[src/rtl/uart_tx_serializer.sv]
// UART transmit serializer: start bit, DATA_BITS data LSB-first, optional
// parity, 1 or 2 stop bits. Advances only on baud_clk strobes.
// Ports:
//   clk, rst_n  - system clock, async active-low reset
//   baud_clk    - one-clk strobe per bit period
//   i_data      - word to send, captured on accept (i_valid && o_ready)
//   i_valid     - upstream has data
//   o_ready     - one-deep holding register is empty
//   o_tx        - registered serial line, idle high
//   o_busy      - registered, high while a frame is on the line
module uart_tx_serializer #(
  parameter int DATA_BITS = 8,
  parameter int PARITY    = 0,
  parameter int STOP_BITS = 1
) (
  input  logic                 clk,
  input  logic                 rst_n,
  input  logic                 baud_clk,
  input  logic [DATA_BITS-1:0] i_data,
  input  logic                 i_valid,
  output logic                 o_ready,
  output logic                 o_tx,
  output logic                 o_busy
);

  typedef enum logic [2:0] {
    IDLE,
    START,
    DATA,
    PAR,
    STOP
  } state_t;

  localparam logic [2:0] LAST_BIT  = 3'(DATA_BITS - 1);
  localparam logic       LAST_STOP = 1'(STOP_BITS - 1);

  state_t                 state_q, state_d;
  logic [DATA_BITS-1:0]   shreg_q, shreg_d;
  logic [DATA_BITS-1:0]   hold_q;
  logic                   hold_full_q, hold_full_d;
  logic [2:0]             idx_q, idx_d;
  logic                   stop_q, stop_d;
  logic                   par_q, par_d;
  logic                   tx_q, tx_d;
  logic                   busy_q, busy_d;
  logic                   load;
  logic                   accept;

  assign accept  = i_valid && !hold_full_q;
  assign o_ready = !hold_full_q;
  assign o_tx    = tx_q;
  assign o_busy  = busy_q;

  always_comb begin
    state_d = state_q;
    shreg_d = shreg_q;
    idx_d   = idx_q;
    stop_d  = stop_q;
    par_d   = par_q;
    load    = 1'b0;
    if (baud_clk) begin
      case (state_q)
        IDLE: begin
          if (hold_full_q) load = 1'b1;
        end
        START: begin
          state_d = DATA;
          idx_d   = 3'd0;
        end
        DATA: begin
          shreg_d = shreg_q >> 1;
          idx_d   = idx_q + 3'd1;
          if (idx_q == LAST_BIT) begin
            state_d = (PARITY != 0) ? PAR : STOP;
            stop_d  = 1'b0;
          end
        end
        PAR: begin
          state_d = STOP;
          stop_d  = 1'b0;
        end
        STOP: begin
          if (stop_q == LAST_STOP) begin
            if (hold_full_q) load = 1'b1;
            else state_d = IDLE;
          end else begin
            stop_d = stop_q + 1'b1;
          end
        end
        default: state_d = IDLE;
      endcase
    end
    // Load from IDLE or straight out of the last stop bit (gapless).
    if (load) begin
      state_d = START;
      shreg_d = hold_q;
      idx_d   = 3'd0;
      stop_d  = 1'b0;
      par_d   = (PARITY == 1) ? ~(^hold_q) : ^hold_q;
    end
  end

  // Line value is computed from the next state so o_tx can be a flop.
  always_comb begin
    tx_d = 1'b1;
    case (state_d)
      IDLE:    tx_d = 1'b1;
      START:   tx_d = 1'b0;
      DATA:    tx_d = shreg_d[0];
      PAR:     tx_d = par_d;
      STOP:    tx_d = 1'b1;
      default: tx_d = 1'b1;
    endcase
    busy_d = (state_d != IDLE);
  end

  // Accept is only possible when empty, load only when full; accept
  // wins so a same-edge pair would leave the new word pending.
  assign hold_full_d = accept | (hold_full_q & ~load);

  always_ff @(posedge clk or negedge rst_n) begin
    if (!rst_n) begin
      state_q     <= IDLE;
      shreg_q     <= '0;
      hold_q      <= '0;
      hold_full_q <= 1'b0;
      idx_q       <= 3'd0;
      stop_q      <= 1'b0;
      par_q       <= 1'b0;
      tx_q        <= 1'b1;
      busy_q      <= 1'b0;
    end else begin
      state_q     <= state_d;
      shreg_q     <= shreg_d;
      hold_full_q <= hold_full_d;
      idx_q       <= idx_d;
      stop_q      <= stop_d;
      par_q       <= par_d;
      tx_q        <= tx_d;
      busy_q      <= busy_d;
      if (accept) hold_q <= i_data;
    end
  end

endmodule

[config.mk]
export PLATFORM = asap7
export DESIGN_NAME = uart_tx_serializer
export DESIGN_NICKNAME = d
export VERILOG_FILES = /design/src/rtl/uart_tx_serializer.sv
export SDC_FILE = /design/constraint.sdc
export NUM_CORES = 1
export LEC_CHECK = 0
export ABC_AREA = 1
export BUFFER_PORTS_ARGS = -buffer_cell BUFx2_ASAP7_75t_R
export CAP_MARGIN = 40
export CELL_PAD_IN_SITES_DETAIL_PLACEMENT = 0
export CELL_PAD_IN_SITES_GLOBAL_PLACEMENT = 1
export CORE_UTILIZATION = 47
export CORNER = TC
export DETAILED_ROUTE_END_ITERATION = 7
export GPL_TIMING_DRIVEN = 0
export HOLD_SLACK_MARGIN = 10.0
export PLACE_DENSITY = 0.81
export RECOVER_POWER = 100
export SLEW_MARGIN = 10
export SYNTH_ARGS = -nofsm -noshare
export SYNTH_HDL_FRONTEND = slang
export SYNTH_SLANG_ARGS = --single-unit
export TNS_END_PERCENT = 30
[constraint.sdc]
# times in ps, capacitances in fF
create_clock -name clk -period 345 [get_ports clk]
set_clock_uncertainty 20 [all_clocks]
set_input_delay 51.75 -clock clk [delete_from_list [all_inputs] [get_ports clk]]
set_output_delay 51.75 -clock clk [all_outputs]
set_load 2 [all_outputs]
Yosys cells after proc, flatten, opt, wreduce, memory -nomap -nowiden
Index checks and enable logic that the tools add are counted.
- register bits: 27
- bits of input ports: 12
- output and inout bits: 3
- add/subtract/negate cells: 2
- equal/unequal tests: 9
- multiplexer cells: 23
- bitwise operators: 3
- reductions and logical operators: 12
- operator list (operator ; count):
    8-bit 2-to-1 mux ; 3
    3-bit 2-to-1 mux ; 7
    3-bit case mux with 5 select lines ; 1
    3-bit by 2-bit equality test with 1-bit output, second input constant ; 4
    1-bit 2-to-1 mux ; 8
    8-bit XOR reduction ; 1
    3-bit by 1-bit equality test with 1-bit output, second input constant ; 2
    3-bit equality test, second input constant ; 2
    1-bit case mux with 3 select lines ; 2
    3-bit case mux with 2 select lines ; 1
    3-bit nonzero test ; 2
    2-bit AND reduction ; 2
    2-bit nonzero test ; 2
    4-bit nonzero test ; 1
    3-bit by 1-bit adder with 3-bit output, second input constant ; 1
    3-bit zero test ; 1
    3-bit != test, second input constant ; 1
    3-bit AND reduction ; 1
    1-bit case mux with 2 select lines ; 1
    1-bit adder, second input constant ; 1
    1-bit bitwise AND ; 1
    1-bit logical AND ; 1
    1-bit zero test ; 1
    1-bit NOT ; 1
    1-bit OR ; 1

Logic depth before layout (Yosys ltp)
- word-level depth: 7
- gate-level depth with buffers: 8
- mapped depth without buffers: 8

Least setup slack after synthesis
No wires, ideal clock.
- path kind: register to register
- start point: register hold_full_q
- end point: register idx_q[1]
- arrival time: 225.9 ps
- data required time: 316.6 ps
- path slack: 90.7 ps
- cell stages (with the launch flop): 8
- path buffers: 0
- period minus slack after synthesis: 254.3 ps
- path through: DFFASRHQNx1 > INVx1 > AND4x2 > INVx2 > NAND2x1 > AO21x2 > NOR2x1 > AO21x2
- longest elaborated chain between the ends: 6
- RTL lines (what ; line ; text):
    from (decl) ; 40 ; logic hold_full_q, hold_full_d;
    from (signal assigned) ; 135 ; hold_full_q <= hold_full_d;
    1-bit 2-to-1 mux (*) ; 64, 84 ;
    1-bit 2-to-1 mux ; 83 ; if (stop_q == LAST_STOP) begin
    1-bit case mux with 2 select lines (*) ; 62 ; case (state_q)
    1-bit 2-to-1 mux (*) ; 61 ; if (baud_clk) begin
    3-bit nonzero test (no line) or 2-bit nonzero test (tied branches) ; - ;
    2-bit AND reduction (no line) ; - ;
    to (signal assigned) ; 136 ; idx_q <= idx_d;
    to (decl) ; 41 ; logic [2:0] idx_q, idx_d;
Mark *: on every way between the ends. The rest lies on a longest branch, timed or not.
A chain may end at the register's enable or synchronous reset.

Worst setup path after layout
- start point: register state_q[1]
- end point: register tx_q (netlist: o_tx)
- longest elaborated chain between the ends: 7
- RTL lines (what ; line ; text):
    from (decl) ; 37 ; state_t state_q, state_d;
    from (signal assigned) ; 133 ; state_q <= state_d;
    3-bit 2-to-1 mux ; 84 ; if (hold_full_q) load = 1'b1;
    3-bit 2-to-1 mux ; 83 ;
    3-bit case mux with 5 select lines ; 62 ;
    3-bit 2-to-1 mux ; 61 ;
    3-bit 2-to-1 mux ; 94 ; if (load) begin
    3-bit by 2-bit equality test with 1-bit output or 3-bit by 1-bit equality test with 1-bit output (tied branches) ; 106 ; case (state_d)
    1-bit case mux with 3 select lines (*) ; 106 ;
    named net tx_d ; 44 ; logic tx_q, tx_d;
    to (signal assigned) ; 139 ; tx_q <= tx_d;
    to (decl) ; 44 ;
The timed path passes the listed nets; every way through them passes the cells marked *. The select of a mux whose other input is x is not followed.

==> summary.txt <==
Final period util: 82.3%
F_max: 3520 MHz
Worst r2r dst: o_tx$_DFF_PN1_
Fin crit period: 284 ps
Total GRT Usage: 5.77%
CTS tree: built
Initial DRT Pass Iterations: 2
Clock transition at path regs: 44 ps
IO buf count: 14
IO Pins: 15
Netlist cell types: 26
CP Capture Type: register
Total Power: 0.467 mW
Via count: 1229
Final wirelength: 286 µm
Area added between synthesis and finish: 26.4%
First-pass GRT wire length: 513 µm
Initial DRC count: 6
Warnings, synthesis: 1
Unrepaired setup endpoints after global routing: no
Area leader, netlist: DFFASRHQNx1
Post_cts resized: 0
Mapped Area: 19.4 µm²
Crit path launch type: register
Root Buffer: BUFx2
Slew Limit Fails: 0
Most frequent cell after synthesis: DFFASRHQNx1
Async S/R FF share, synth: 100%
TritonCTS Sinks: 26
Largest cells by area after synthesis: DFFASRHQNx1 51%, NOR2x1 7.7%, AO221x1 4.5%
Leakage dissipation: 14.4 nW
Synth Instances: 125
Slew @ Worst Pin: 109 ps
CP Class: register to register
Nets: 202
Critical Path RT: 365 ps
Wire length on M2: 124 µm
Switching Power: 0.183 mW
M4 wire length: 20 µm
Crit-path max FO: 8
HP Class: input pin to register
Inserted Clock Buffers: 3
Row cnt: 23
Critical path arrival: 303 ps
Wire per inst: 1.22 µm
Diodes inserted: 0
Clock power frac: 9.6%
Seq. cell area: 9.86 µm²
Proportion of netlist area held by the largest area contributor: 50.9%
Sw frac: 39.2%
Multi-input gate area: 8.02 µm²
Worst reg2reg path startpoint: state_q[1]$_DFF_PN0_
Die area: 70.9 µm²
M3 wire length: 131 µm
Synth Register Bits: 26
Starting density of the core: 48.9%
TNS Setup: 0 ps
RePlAce Congestion: 0.485
Most common library cells after synthesis: 26 x DFFASRHQNx1, 17 x NOR2x1, 16 x INVx1, 9 x AO21x1, 6 x AO221x1
Mean Syn Cell Area: 0.155 µm²
Post-synthesis sequential area ratio: 50.9%
Flop pwr share: 38.8%
Largest net degree at the start of global routing: 26
Relative slew slack: 65.8%
Status: finished, final reports clean
Final setup fails: 0
Die span in x: 8.42 µm
# fillers: 212
ANT nets after route: 0
Worst-skew pair later-pin latency: 51 ps
Core area: 39.6 µm²
Worst reg2reg path depth: 8
Gate power share: 51.6%
Internal: 0.284 mW
GRT overflow: 0
Hpwl dp: 215 µm
Peak supply drop: 5100 µV
H-tree Lvls: 1
Number of global-route vias before repair: 1197
Critical path capture point: o_tx$_DFF_PN1_
Cell Pwr Density: 19100 nW/µm²
Critical path origin: state_q[1]$_DFF_PN0_
# DRC: 0
Max-Cap Viols: 0
Final Hold Vio Count: 0
Top_reg_cell synth: DFFASRHQNx1
Die height: 8.42 µm
Drt via density: 5.23
Clk buf depth: 2
Setup slack, reg-to-reg: 61 ps
Layout cell share with drive strength beyond 1: 32.3%
## kinds of logic (layout without fill, tap and decap cells)
group	after synthesis	in the layout	share of synthesized area, %
AOI/OAI and AO/OA	31	31	18.0
DFF	26	26	50.9
buffers and inverters	24	63	7.23
and+or+nand+nor	35	35	16.6
other	1	26	0.226
xor gates and xnor gates	8	8	7.00
## sequential cells by signal, indices dropped and copies added (netlist names)
signal,flops
o_tx,1
shreg_q,8
state_q,3
idx_q,3
o_busy,1
hold_q,8
par_q,1
hold_full_q,1
## placed cells by master (no fill, tap or decap)
cell type and instances:
TIEHIx1 26, AND3x1 3, OAI21x1 3, AOI21x1 5, INVx1 18, NAND2x2 2, AND2x2 4, INVx2 3
OA21x2 2, OAI22x1 1, AND4x1 1, AO221x1 6, XOR2x2 3, BUFx8 1, DFFASRHQNx1 26, NOR2x1 17
AO21x2 3, OR2x2 2, BUFx2 41, AO21x1 10, AO22x1 1, XNOR2x1 1, XOR2x1 4, OR3x1 1
NAND2x1 5
## per-layer routing
metal | vias up | track usage [%] | share of wire [%]
M4 | 12 | 1.98 | 7.0
M1 | 494 | - | -
M6 | 0 | 0 | 0
M2 | 672 | 13.5 | 43
M7 | - | 0 | 0
M5 | 0 | 1.76 | 3.1
M3 | 51 | 11.2 | 46
## critical path, cell delays in order, from the launching register on
cell	delay, ps
DFFASRHQNx1	83
INVx2	15
AND3x1	42
NAND2x2	15
INVx1	27
AOI21x1	22
AOI21x1	17
OAI21x1	18
NAND2x2	12
## how the worst min path moves through the flow
stage,cells after the start,from,to
after floorplan,0,rst_n,o_tx$_DFF_PN1_
after global placement,1,shreg_q[7]$_DFFE_PN0P_,shreg_q[7]$_DFFE_PN0P_
after detailed placement,1,shreg_q[7]$_DFFE_PN0P_,shreg_q[7]$_DFFE_PN0P_
after CTS,3,i_data[3],hold_q[3]$_DFFE_PN0P_
after global routing,4,baud_clk,shreg_q[0]$_DFF_PN0_
final,4,baud_clk,shreg_q[0]$_DFF_PN0_
## stage by stage
stage / utilization (%) / setup slack (ps) / std cells / area, µm² / hold slack [ps]
after floorplan: - / 90.7 / 150 / 20.5 / 5.08
after global placement: 57.7 / 85.0 / 210 / 22.8 / 35.6
after detailed placement: 57.7 / 80.4 / 210 / 22.8 / 36.6
after CTS: 62.3 / 78.6 / 234 / 24.7 / 10.8
after global routing: 61.9 / 46.8 / 235 / 24.5 / 19.6
final: 61.9 / 61.0 / 235 / 24.5 / 17.3
## cell type report
class,count,share of cell area [%]
sequential,26,40.3
timing repair buffer,35,10.4
clock buffer,4,1.61
multi-input combinational,74,32.8
tap,46,5.48
inverter,21,3.93
buffer,3,0.893
tie,26,4.65
## power by group through the flow
stage / clock [mW] / sequential [mW] / combinational (mW)
finish: 0.0451 / 0.181 / 0.241
global route: 0.0480 / 0.184 / 0.254
CTS: 0.0460 / 0.181 / 0.249
detailed placement: 0 / 0.185 / 0.245
global placement: 0 / 0.184 / 0.242
floorplan: 0 / 0.182 / 0.219
## what timing repair did
item / 4_1_cts / 5_1_grt
hold buffers: 20 / 1
setup buffers: 0 / 0
endpoints found under the hold margin: 34 / 1
No activity file was read; power rests on OpenSTA's default activity.
